===== config.mk =====
export PLATFORM = ihp-sg13g2
export DESIGN_NAME = radix_4_iter_stage
export DESIGN_NICKNAME = d
export VERILOG_FILES = /design/src/rtl/radix_4_iter_stage.sv
export SDC_FILE = /design/constraint.sdc
export NUM_CORES = 1
export LEC_CHECK = 0
export ABC_AREA = 1
export BUFFER_PORTS_ARGS = -buffer_cell sg13g2_buf_2
export CAP_MARGIN = 10
export CORE_UTILIZATION = 39
export CTS_BUF_LIST = sg13g2_buf_16
export CTS_CLUSTER_SIZE = 4
export DETAILED_ROUTE_END_ITERATION = 10
export PLACE_DENSITY_LB_ADDON = 0.2
export SYNTH_ARGS = -nofsm -noshare
export SYNTH_HDL_FRONTEND = slang
export SYNTH_SLANG_ARGS = --single-unit

===== constraint.sdc =====
create_clock -name clk -period 4.1 [get_ports clk]
set_clock_uncertainty 0.1 [all_clocks]
set_input_delay 1.025 -clock clk [delete_from_list [all_inputs] [get_ports clk]]
set_output_delay 1.025 -clock clk [all_outputs]
set_load 0.005 [all_outputs]

===== src/rtl/radix_4_iter_stage.sv =====
// radix_4_iter_stage: carry-save remainder update and on-the-fly quotient conversion for the radix-4 SRT divider
module radix_4_iter_stage #(
    parameter int WIDTH     = 32,
    parameter int ITN_WIDTH = WIDTH + 4,
    parameter int CNT_WIDTH = $clog2(WIDTH / 2 + 1)
) (
    input  logic                 clk,
    input  logic                 rst_n,
    input  logic                 start_valid_i,
    output logic                 start_ready_o,
    input  logic [ITN_WIDTH-1:0] dividend_i,
    input  logic [WIDTH-1:0]     divisor_i,
    input  logic [CNT_WIDTH-1:0] iter_num_i,
    input  logic [4:0]           quot_digit_i,
    output logic [ITN_WIDTH-1:0] rem_sum_o,
    output logic [ITN_WIDTH-1:0] rem_carry_o,
    output logic [WIDTH-1:0]     divisor_o,
    output logic [4:0]           prev_quot_digit_o,
    output logic                 iter_en_o,
    output logic                 finish_valid_o,
    input  logic                 finish_ready_i,
    output logic [WIDTH-1:0]     quot_o,
    output logic [WIDTH-1:0]     quot_m1_o,
    output logic                 digit_err_o
);
    typedef enum logic [1:0] {IDLE, ITER, DONE} state_t;
    state_t               r_state;
    logic [CNT_WIDTH-1:0] r_cnt;
    logic [ITN_WIDTH-1:0] r_sum, r_carry;
    logic [WIDTH-1:0]     r_div, r_q, r_qm;
    logic [4:0]           r_prev;
    logic                 r_err;
    logic                 w_legal;
    logic [4:0]           w_dig;
    logic [ITN_WIDTH-1:0] w_d, w_d2, w_add, w_s4, w_c4, w_csa_s, w_csa_m;
    logic [WIDTH-1:0]     w_q_nxt, w_qm_nxt;

    assign start_ready_o     = r_state == IDLE;
    assign iter_en_o         = r_state == ITER;
    assign finish_valid_o    = r_state == DONE;
    assign rem_sum_o         = r_sum;
    assign rem_carry_o       = r_carry;
    assign divisor_o         = r_div;
    assign prev_quot_digit_o = r_prev;
    assign quot_o            = r_q;
    assign quot_m1_o         = r_qm;
    assign digit_err_o       = r_err;

    // sanitise the digit, pick the addend and run the 3:2 compressor plus OTFC next values
    always_comb begin
        w_legal  = $onehot(quot_digit_i);
        w_dig    = w_legal ? quot_digit_i : 5'b00100;
        w_d      = {1'b0, r_div, 3'b000};
        w_d2     = {r_div, 4'b0000};
        w_add    = w_dig[0] ? w_d2 : w_dig[1] ? w_d : w_dig[3] ? ~w_d : w_dig[4] ? ~w_d2 : '0;
        w_s4     = {r_sum[ITN_WIDTH-3:0], 2'b00};
        w_c4     = {r_carry[ITN_WIDTH-3:0], 2'b00};
        w_csa_s  = w_s4 ^ w_c4 ^ w_add;
        w_csa_m  = (w_s4 & w_c4) | (w_s4 & w_add) | (w_c4 & w_add);
        w_q_nxt  = w_dig[0] ? {r_qm[WIDTH-3:0], 2'b10} : w_dig[1] ? {r_qm[WIDTH-3:0], 2'b11} :
                   w_dig[2] ? {r_q[WIDTH-3:0], 2'b00}  : w_dig[3] ? {r_q[WIDTH-3:0], 2'b01}  :
                   {r_q[WIDTH-3:0], 2'b10};
        w_qm_nxt = w_dig[0] ? {r_qm[WIDTH-3:0], 2'b01} : w_dig[1] ? {r_qm[WIDTH-3:0], 2'b10} :
                   w_dig[2] ? {r_qm[WIDTH-3:0], 2'b11} : w_dig[3] ? {r_q[WIDTH-3:0], 2'b00}  :
                   {r_q[WIDTH-3:0], 2'b01};
    end

    // control FSM with remainder, quotient and error state updated alongside
    always_ff @(posedge clk or negedge rst_n) begin
        if (!rst_n) begin
            r_state <= IDLE;
            r_cnt   <= '0;
            r_sum   <= '0;
            r_carry <= '0;
            r_div   <= '0;
            r_q     <= '0;
            r_qm    <= '0;
            r_prev  <= 5'b00100;
            r_err   <= 1'b0;
        end else begin
            case (r_state)
                IDLE: if (start_valid_i) begin
                    r_sum   <= dividend_i;
                    r_carry <= '0;
                    r_div   <= divisor_i;
                    r_q     <= '0;
                    r_qm    <= '0;
                    r_prev  <= 5'b00100;
                    r_cnt   <= iter_num_i;
                    r_err   <= 1'b0;
                    r_state <= (iter_num_i == '0) ? DONE : ITER;
                end
                ITER: begin
                    r_sum   <= w_csa_s;
                    r_carry <= {w_csa_m[ITN_WIDTH-2:0], w_dig[3] | w_dig[4]};
                    r_q     <= w_q_nxt;
                    r_qm    <= w_qm_nxt;
                    r_prev  <= w_dig;
                    r_cnt   <= r_cnt - 1'b1;
                    r_err   <= r_err | ~w_legal;
                    if (r_cnt == CNT_WIDTH'(1)) r_state <= DONE;
                end
                DONE: if (finish_ready_i) r_state <= IDLE;
                default: r_state <= IDLE;
            endcase
        end
    end
endmodule

==> impl_results.md, run 1 <==
* Status: finished with violations
* Failing checks: max-fanout violations
* GRT overflow at 0
* Syn Inst Count at 1,365
* Max incr delay on CP at 0.26 ns
* Crit path launch type: primary input
* Initial DRC count at 525
* Vert. Die Dim at 256 um
* CTS max path bufs at 3
* Clock-pin transition on the worst setup and hold timing paths at 0.02 ns
* Hold Crit Class: reg2reg
* TAP cells at 0
* Min Hold Slack at 0.193 ns
* Post-synth top area share at 0.460
* Final setup viols at 0
* Total vias in the final route at 9,995
* Antenna violations before repair at 0
* Initial core utilization at 0.394
* Die Width at 256 um
* CORE AREA at 48,300 sq um
* Final nets at 1,807
* Latest clock arrival within the worst-skew pair at 0.29 ns
* Largest area contributor in the netlist: dfrbpq_1
* Cell Pwr Density at 411 nW/um^2
* First-pass GRT wire length at 73,000 um
* Share of post-route cells with drive strength above 1 at 0.220
* Post-synthesis sequential area ratio at 0.460
* I/O pin total at 259
* Max-slew headroom at the worst pin at 0.883
* Worst Max-Slew Pin Slew at 0.293 ns
* Crit path time final at 2.62 ns
* GPL Wtd Cong at 0.539
* Slew Limit Fails at 0
* DRT Metal2 WL at 24,800 um
* Setup tns final at 0 ns
* Synth top area cells: dfrbpq_1, nand2_1, o21ai_1, inv_1, a21oi_1
* CP max stage cell: nand3_1
* # resized after CTS at 0
* Ys Warns at 1
* VDD IR max at 14.7 mV
* Synthesis-stage register bit count at 179
* Drt total wl at 48,100 um
* Worst Path Max Fanout at 8
* Vias in the first global route at 10,300
* Cts bufs inserted at 49
* Period utilisation layout at 0.638
* Critical path type: in2reg
* Number of distinct library cells after synthesis at 29
* # clock sinks at 179
* Post-CTS setup buffers at 0
* Vias per Instance at 5.76
* # DRC at 0
* CP cell instances: buf_2 -> nand2_1 -> nand3_1 -> nand2_1 -> nand2_2 -> nand3_1 -> nand2_1 -> buf_1 -> buf_1 -> buf_1 -> a21oi_1 -> o21ai_1 -> o21ai_1
* Wirelength per Cell at 27.7 um
* Hold Vio Cnt, Final at 0
* Fmax achieved at 0.382 GHz
* GRT Total Usage at 0.0958
* Row cnt at 58
* Post-synth design cell area at 19,000 sq um
* Routed Antenna Nets at 0
* Metal4 wire len at 1070 um
* # diodes at 0
* CTS Hold Buffers Added at 0
* Crit end category: register
* Max cap viols at 0
* H-tree Lvls at 5
* Port Buf Inserts at 256
* Max-fanout violation count at 1
* Ys flop type: dfrbpq_1
* CTS tree: built
* Syn Area/Cell at 14.0 sq um
* Req. time, crit path at 4.16 ns
* CTS Root Cell: buf_16
* Arr. time, crit path at 2.68 ns
* RSZ-0062 raised after global routing: no
* Drt first pass iters at 5
* Leak Pwr at 1680 nW
* Area Overhead vs Synth at 23.8%
* Die Footprint at 65,500 sq um
* DR WL Metal3 at 22,300 um
* Hpwl dp at 38,200 um
* Number of fillers in the final layout at 2,956
* Largest net degree at the start of global routing at 17
[critical path, delay by kind of cell]
kind,cells,cell delay [ns]
buf+inv,4,0.64
compound gates,3,0.22
simple gates,6,0.80
[cell type report]
cell class | count | area (sq um) | area share
timing repair buffer | 386 | 3270 | 0.139
clock buffer | 49 | 2220 | 0.0943
inverter | 159 | 880 | 0.0373
tie | 2 | 14.5 | 0.000616
sequential | 179 | 8770 | 0.372
multi-input combinational | 948 | 8350 | 0.354
clock inverter | 13 | 70.8 | 0.00300
[cell usage after synthesis, types with 4 or more instances]
cell type and n:
a21oi_2 11, nor2_1 15, o21ai_1 272, dfrbpq_1 179
buf_2 9, xor2_1 31, nand3_1 80, nand2b_1 16
nand2_1 363, buf_4 9, buf_1 37, nand2b_2 17
a21oi_1 85, nand2_2 40, buf_8 22, inv_1 155
a22oi_1 4
[cell families (layout without fill, tap and decap cells)]
| group | after synthesis | in the layout | share of synthesized area |
|---|---|---|---|
| xor gates and xnor gates | 33 | 33 | 0.0251 |
| other | 1 | 2 | 0.000381 |
| and+or+nand+nor | 540 | 540 | 0.230 |
| DFF | 179 | 179 | 0.460 |
| AOI/OAI and AO/OA | 375 | 375 | 0.183 |
| buffers and inverters | 237 | 607 | 0.101 |
[sequential cells by signal, summed over array words and instances, names as in the netlist]
name               flops
quot_o                32
rem_sum_o             36
digit_err_o            1
rem_carry_o           34
quot_m1_o             32
divisor_o             32
r_cnt                  5
r_state                2
prev_quot_digit_o      5
[per-layer routing]
layer   vias to the layer above  global-route usage  share of wire
Metal3                      152               0.160           0.46
Metal4                        0             0.00139          0.022
Metal2                     4554               0.229           0.51
Metal5                        -                   0              0
Metal1                     5289                   -              -
[through the flow]
step | cell area (sq um) | power [mW] | worst slack [ns] | instances | utilization
after floorplan | 19100 | 5.96 | 2.00 | 1366 | -
after global placement | 21300 | 7.21 | 1.29 | 1674 | 0.441
after detailed placement | 21300 | 7.26 | 1.19 | 1674 | 0.441
after CTS | 23600 | 9.73 | 1.50 | 1736 | 0.488
after global routing | 23600 | 10.3 | 1.32 | 1736 | 0.488
final | 23600 | 9.68 | 1.48 | 1736 | 0.488
[power by group]
group | internal [mW] | switching, mW
Combinational | 1.37 | 1.86
Clock | 1.74 | 0.703
Sequential | 3.46 | 0.539
Total | 6.58 | 3.10
[worst paths after layout]
check | to | from | slack, ns | cells after the start
hold reg to reg | rem_carry_o[34]$_DFFE_PN0P_ | rem_carry_o[34]$_DFFE_PN0P_ | 0.19 | 2
max in group asynchronous | rem_carry_o[5]$_DFFE_PN0P_ | rst_n | 2.03 | 5
setup / recovery | quot_o[28]$_DFFE_PN0P_ | quot_digit_i[0] | 1.48 | 13
setup reg to reg | rem_sum_o[25]$_DFFE_PN0P_ | r_state[0]$_DFFE_PN0P_ | 2.12 | 10
min in group asynchronous | quot_m1_o[30]$_DFFE_PN0P_ | rst_n | 0.93 | 1
hold / removal | rem_carry_o[34]$_DFFE_PN0P_ | rem_carry_o[34]$_DFFE_PN0P_ | 0.19 | 2
[cells in the final DEF, fill, tap and decap left out, types with 11 or more instances in the layout]
master      n
nand2_1   363
buf_16     49
buf_2     259
nand2b_1   16
nor2_1     15
xor2_1     31
nand2_2    40
nand3_1    80
dfrbpq_1  179
a21oi_2    11
o21ai_1   272
buf_1     127
inv_1     168
nand2b_2   17
a21oi_1    85
No activity file was read; power rests on OpenSTA's default activity.
==> run 2, diff against run 1 <==
clock period = 2.2 ns   (was 4.1 ns; I/O delays follow)
==> run 2 against run 1 <==
  * The run still ends with max-fanout violations unresolved
  * Non-clock buffer count is 25 higher
  * Setup slack lost 1.1 ns
  * Critical path depth decreased by 9
  * Global-route usage barely moved
  * Routed wire length up 0.61%
  * Sequential cell count stayed put
  * Die area unchanged
==> impl_results.md, run 2 (same netlist as run 1, synthesis figures left out) <==
* Status: finished with violations
* Failing checks: max-fanout violations
* Wirelength per Cell at 27.5 um
* Post-CTS setup buffers at 0
* CTS Root Cell: buf_16
* Period utilisation layout at 0.838
* Metal4 wire len at 1340 um
* Switch share at 0.321
* Max cap viols at 0
* Internal power at 12.3 mW
* Initial DRC count at 561
* Drt first pass iters at 5
* # resized after CTS at 0
* # clock sinks at 179
* GRT Total Usage at 0.0957
* Clock-pin transition on the worst setup and hold timing paths at 0.02 ns
* DR WL Metal3 at 22,300 um
* First-pass GRT wire length at 72,900 um
* Worst Path Max Fanout at 8
* CTS Hold Buffers Added at 0
* Die Width at 256 um
* DR top layer: Metal4
* Antenna violations before repair at 0
* Max-slew headroom at the worst pin at 0.856
* Critical path type: reg2out
* Total vias in the final route at 10,100
* CP max stage cell: buf_1
* Logic pwr share at 0.337
* GRT overflow at 0
* Leak Pwr at 1660 nW
* Max-fanout violation count at 1
* Vias per Instance at 5.74
* Setup tns final at 0 ns
* Worst Max-Slew Pin Slew at 0.361 ns
* Row cnt at 58
* Die Footprint at 65,500 sq um
* Crit path time final at 1.84 ns
* Clock power share at 0.252
* CP cell instances: inv_1 -> nor2_2 -> buf_1 -> buf_2
* Hold Crit Class: reg2reg
* CTS max path bufs at 3
* CTS tree: built
* I/O pin total at 259
* Crit end category: output port
* # DRC at 0
* Drt total wl at 48,400 um
* Largest register FFs at 36
* Seq pwr share at 0.412
* RSZ-0062 raised after global routing: no
* Crit path max-delay family: buffers and inverters
* CORE AREA at 48,300 sq um
* Commonest non-fill, non-tap cell in the layout: nand2_1
* Hold Vio Cnt, Final at 0
* Vert. Die Dim at 256 um
* # diodes at 0
* Final nets at 1,832
* Cell Pwr Density at 758 nW/um^2
* Latest clock arrival within the worst-skew pair at 0.30 ns
* Slew Limit Fails at 0
* Arr. time, crit path at 1.19 ns
* Cts bufs inserted at 49
* Area Overhead vs Synth at 25.4%
* Initial core utilization at 0.394
* Crit path buffers/inverters at 3
* Final setup viols at 0
* Max incr delay on CP at 0.24 ns
* Sw power at 5.81 mW
* DRT Metal2 WL at 24,800 um
* Final std cells w/o fill at 1,761
* TAP cells at 0
* Fmax achieved at 0.542 GHz
* Req. time, crit path at 1.55 ns
* VDD IR max at 13.0 mV
* Largest net degree at the start of global routing at 17
* Number of fillers in the final layout at 2,962
* Share of post-route cells with drive strength above 1 at 0.231
* Commonest cells after routing, fill and taps aside: nand2_1, buf_2, o21ai_1, dfrbpq_1, inv_1
* Port Buf Inserts at 256
* H-tree Lvls at 5
* Crit path launch type: register
* GPL Wtd Cong at 0.547
* Vias in the first global route at 10,300
* Hpwl dp at 38,600 um
* Routed Antenna Nets at 0
* Dpl cells at 1,699
[run 2: cell count changes in the layout (fill, tap and decap cells not counted), sizes merged]
cell,previous run,this run
buf,435,460
[run 2: per-layer routing]
layer | vias to the layer above | GRT usage
Metal3 | 198 | 0.158
Metal1 | 5334 | -
Metal4 | 0 | 0.00159
Metal5 | - | 0
Metal2 | 4576 | 0.230
[run 2: layout make-up]
cell class / instances / area, sq um / share of cell area
tie: 2 / 14.5 / 0.000608
sequential: 179 / 8770 / 0.367
multi-input combinational: 948 / 8350 / 0.349
clock buffer: 49 / 2220 / 0.0930
inverter: 159 / 880 / 0.0368
timing repair buffer: 411 / 3590 / 0.150
clock inverter: 13 / 70.8 / 0.00296
[run 2: power groups by stage]
stage / clock [mW] / sequential, mW / combinational (mW)
after floorplan: 0 / 7.20 / 3.90
after global placement: 0 / 7.50 / 6.04
after detailed placement: 0 / 7.50 / 6.11
after CTS: 4.60 / 7.48 / 6.15
after global routing: 4.75 / 7.63 / 6.87
final: 4.56 / 7.46 / 6.10
[run 2: path summary, 6_finish.rpt]
kind	from	to	slack, ns	cells after the start
worst max-delay path	r_state[0]$_DFFE_PN0P_	iter_en_o	0.36	4
worst min-delay path	prev_quot_digit_o[0]$_DFFE_PN0P_	prev_quot_digit_o[0]$_DFFE_PN0P_	0.19	2
worst max register to register	r_state[0]$_DFFE_PN0P_	quot_o[17]$_DFFE_PN0P_	0.49	10
worst min register to register	prev_quot_digit_o[0]$_DFFE_PN0P_	prev_quot_digit_o[0]$_DFFE_PN0P_	0.19	2
max in group asynchronous	rst_n	rem_carry_o[15]$_DFFE_PN0P_	0.97	3
min in group asynchronous	rst_n	quot_o[21]$_DFFE_PN0P_	0.61	2
[run 2: through the flow]
stage / total power [mW] / setup slack [ns] / hold WS (ns) / instance area (sq um) / utilization
after global placement: 13.5 / 0.173 / 0.184 / 21600 / 0.447
after CTS: 18.2 / 0.291 / 0.191 / 23900 / 0.495
after detailed placement: 13.6 / 0.121 / 0.183 / 21600 / 0.447
final: 18.1 / 0.356 / 0.192 / 23900 / 0.495
after floorplan: 11.1 / 0.572 / 0.175 / 19100 / -
after global routing: 19.2 / 0.182 / 0.196 / 23900 / 0.495
[run 2: worst register-to-register path: cells and delay by family, from the launching register on]
family          cells  stage delay, ns
compound gates      3            0.24
buf+inv             6            0.80
flops               1            0.23
simple gates        1            0.22
==> run 3, diff against run 2 <==
clock period = 1.8 ns   (was 2.2 ns; I/O delays follow)
==> run 3 against run 2 <==
  * The flow still finishes with violations (max-fanout violations)
  * Design area increased by 2.0%
  * Core utilization increased by 1.0 points
  * Clock-buffer cell count did not move
  * Sequential share of layout area fell by 0.73 points
  * Register-to-register slack worse by 0.30 ns
  * Combinational power up 26%
  * Setup slack got worse by 0.17 ns
  * First-iteration DRC count shrank 2.7%
  * Critical path depth up 3
  * Clock power grew 22%
==> impl_results.md, run 3 (same netlist as run 1, synthesis figures left out) <==
* Max-slew headroom at the worst pin at 0.880
* Hpwl dp at 39,900 um
* Initial DRC count at 546
* Max cap viols at 0
* Min Hold Slack at 0.189 ns
* Req. time, crit path at 1.86 ns
* Clock-pin transition on the worst setup and hold timing paths at 0.02 ns
* CTS Hold Buffers Added at 0
* Worst Path Max Fanout at 6
* # resized after CTS at 0
* Share of post-route cells with drive strength above 1 at 0.247
* Commonest non-fill, non-tap cell in the layout: nand2_1
* Total vias in the final route at 10,300
* Largest net degree at the start of global routing at 17
* Hold Crit Class: reg2reg
* CP max stage cell: nand2_1
* Initial core utilization at 0.394
* Row cnt at 58
* Die Footprint at 65,500 sq um
* GRT overflow at 0
* Failing checks: max-fanout violations
* Cell Pwr Density at 919 nW/um^2
* CTS tree: built
* Dpl cells at 1,720
* Port Buf Inserts at 256
* Vias in the first global route at 10,500
* Seq pwr share at 0.407
* Status: finished with violations
* Fin worst setup slack at 0.187 ns
* H-tree Lvls at 5
* Crit path max-delay family: buffers and inverters
* GRT Total Usage at 0.0989
* Clock power share at 0.249
* Final nets at 1,853
* Largest register FFs at 36
* GPL Wtd Cong at 0.535
* Logic pwr share at 0.344
* Latest clock arrival within the worst-skew pair at 0.29 ns
* Final Cell Area at 24,400 sq um
* Period utilisation layout at 0.896
* Worst Max-Slew Pin Slew at 0.301 ns
* Max incr delay on CP at 0.26 ns
* Crit path launch type: register
* Area Overhead vs Synth at 28.0%
* Post-CTS setup buffers at 0
* Switch share at 0.322
* VDD IR max at 11.9 mV
* Critical path type: reg2reg
* # DRC at 0
* Number of fillers in the final layout at 2,886
* Slew Limit Fails at 0
* # diodes at 0
* Sw power at 7.22 mW
* Antenna violations before repair at 0
* CP cell instances: inv_1 -> nand2_1 -> nand2_1 -> buf_1 -> buf_1 -> buf_1 -> o21ai_1
* Placed inst area at 22,100 sq um
* Commonest cells after routing, fill and taps aside: nand2_1, buf_2, o21ai_1, dfrbpq_1, inv_1
* Drt total wl at 49,900 um
* Leak Pwr at 1650 nW
* Pre-CTS setup slack at -0.0737 ns
* Routed Antenna Nets at 0
* Internal power at 15.2 mW
* Die Width at 256 um
* # clock sinks at 179
* Wirelength per Cell at 28.0 um
* CP dominant cell by count: buf_1
* TAP cells at 0
* Vert. Die Dim at 256 um
* RSZ-0062 raised after global routing: no
* Fmax achieved at 0.620 GHz
* Final setup viols at 0
* I/O pin total at 259
* CTS max path bufs at 3
* Vias per Instance at 5.80
* Crit path time final at 1.61 ns
* Crit path buffers/inverters at 4
* Crit end category: register
* Cts bufs inserted at 49
* Drt first pass iters at 4
* Arr. time, crit path at 1.68 ns
* CORE AREA at 48,300 sq um
* Max-fanout violation count at 1
* First-pass GRT wire length at 74,900 um
* Hold Vio Cnt, Final at 0
* CTS Root Cell: buf_16
* Final std cells w/o fill at 1,782
==> run 3: changes by cell type in the layout (fill, tap and decap cells not counted), sizes merged <==
| cell | previous run | this run |
|---|---|---|
| buf | 460 | 481 |
==> run 3: worst paths after layout <==
path	startpoint	to	slack, ns	cells after the start
hold / removal	rem_carry_o[34]$_DFFE_PN0P_	rem_carry_o[34]$_DFFE_PN0P_	0.19	2
hold reg to reg	rem_carry_o[34]$_DFFE_PN0P_	rem_carry_o[34]$_DFFE_PN0P_	0.19	2
setup reg to reg	r_state[1]$_DFFE_PN0P_	quot_m1_o[27]$_DFFE_PN0P_	0.19	7
min in group asynchronous	rst_n	quot_o[28]$_DFFE_PN0P_	0.38	1
max in group asynchronous	rst_n	quot_o[7]$_DFFE_PN0P_	0.72	3
setup / recovery	r_state[1]$_DFFE_PN0P_	quot_m1_o[27]$_DFFE_PN0P_	0.19	7
==> run 3: power by group through the flow <==
stage	clock network, mW	registers (mW)	logic, mW
final	5.57	9.13	7.71
after global routing	5.80	9.34	8.69
after CTS	5.62	9.16	7.75
after detailed placement	0	9.18	7.70
after global placement	0	9.18	7.62
after floorplan	0	8.80	4.77
==> run 3: per-layer routing <==
layer   global-route usage  vias to the layer above  routed length [um]
Metal1                   -                     5387                   -
Metal2               0.238                     4763               25600
Metal3               0.164                      187               23000
Metal4            0.000331                        2                1260
Metal5                   0                        -                   7
==> run 3: area by class of cell <==
class / instances / area, sq um / area share
Clock inverter: 13 / 70.8 / 0.00290
Sequential cell: 179 / 8770 / 0.360
Multi-Input combinational cell: 948 / 8350 / 0.342
Inverter: 159 / 880 / 0.0361
Tie cell: 2 / 14.5 / 0.000595
Timing Repair Buffer: 432 / 4080 / 0.167
Clock buffer: 49 / 2220 / 0.0912
==> run 3: per-stage QoR <==
stage | power (mW) | util | TNS (ns)
after floorplan | 13.6 | - | 0
after global placement | 16.8 | 0.457 | -0.642
after detailed placement | 16.9 | 0.457 | -0.640
after CTS | 22.5 | 0.505 | 0
after global routing | 23.8 | 0.505 | 0
final | 22.4 | 0.505 | 0
==> run 3: worst register-to-register path: stages, from the launching register on <==
cell and delay, ns:
dfrbpq_1 0.19, inv_1 0.05, nand2_1 0.26, nand2_1 0.26, buf_1 0.21, buf_1 0.18
buf_1 0.16, o21ai_1 0.08
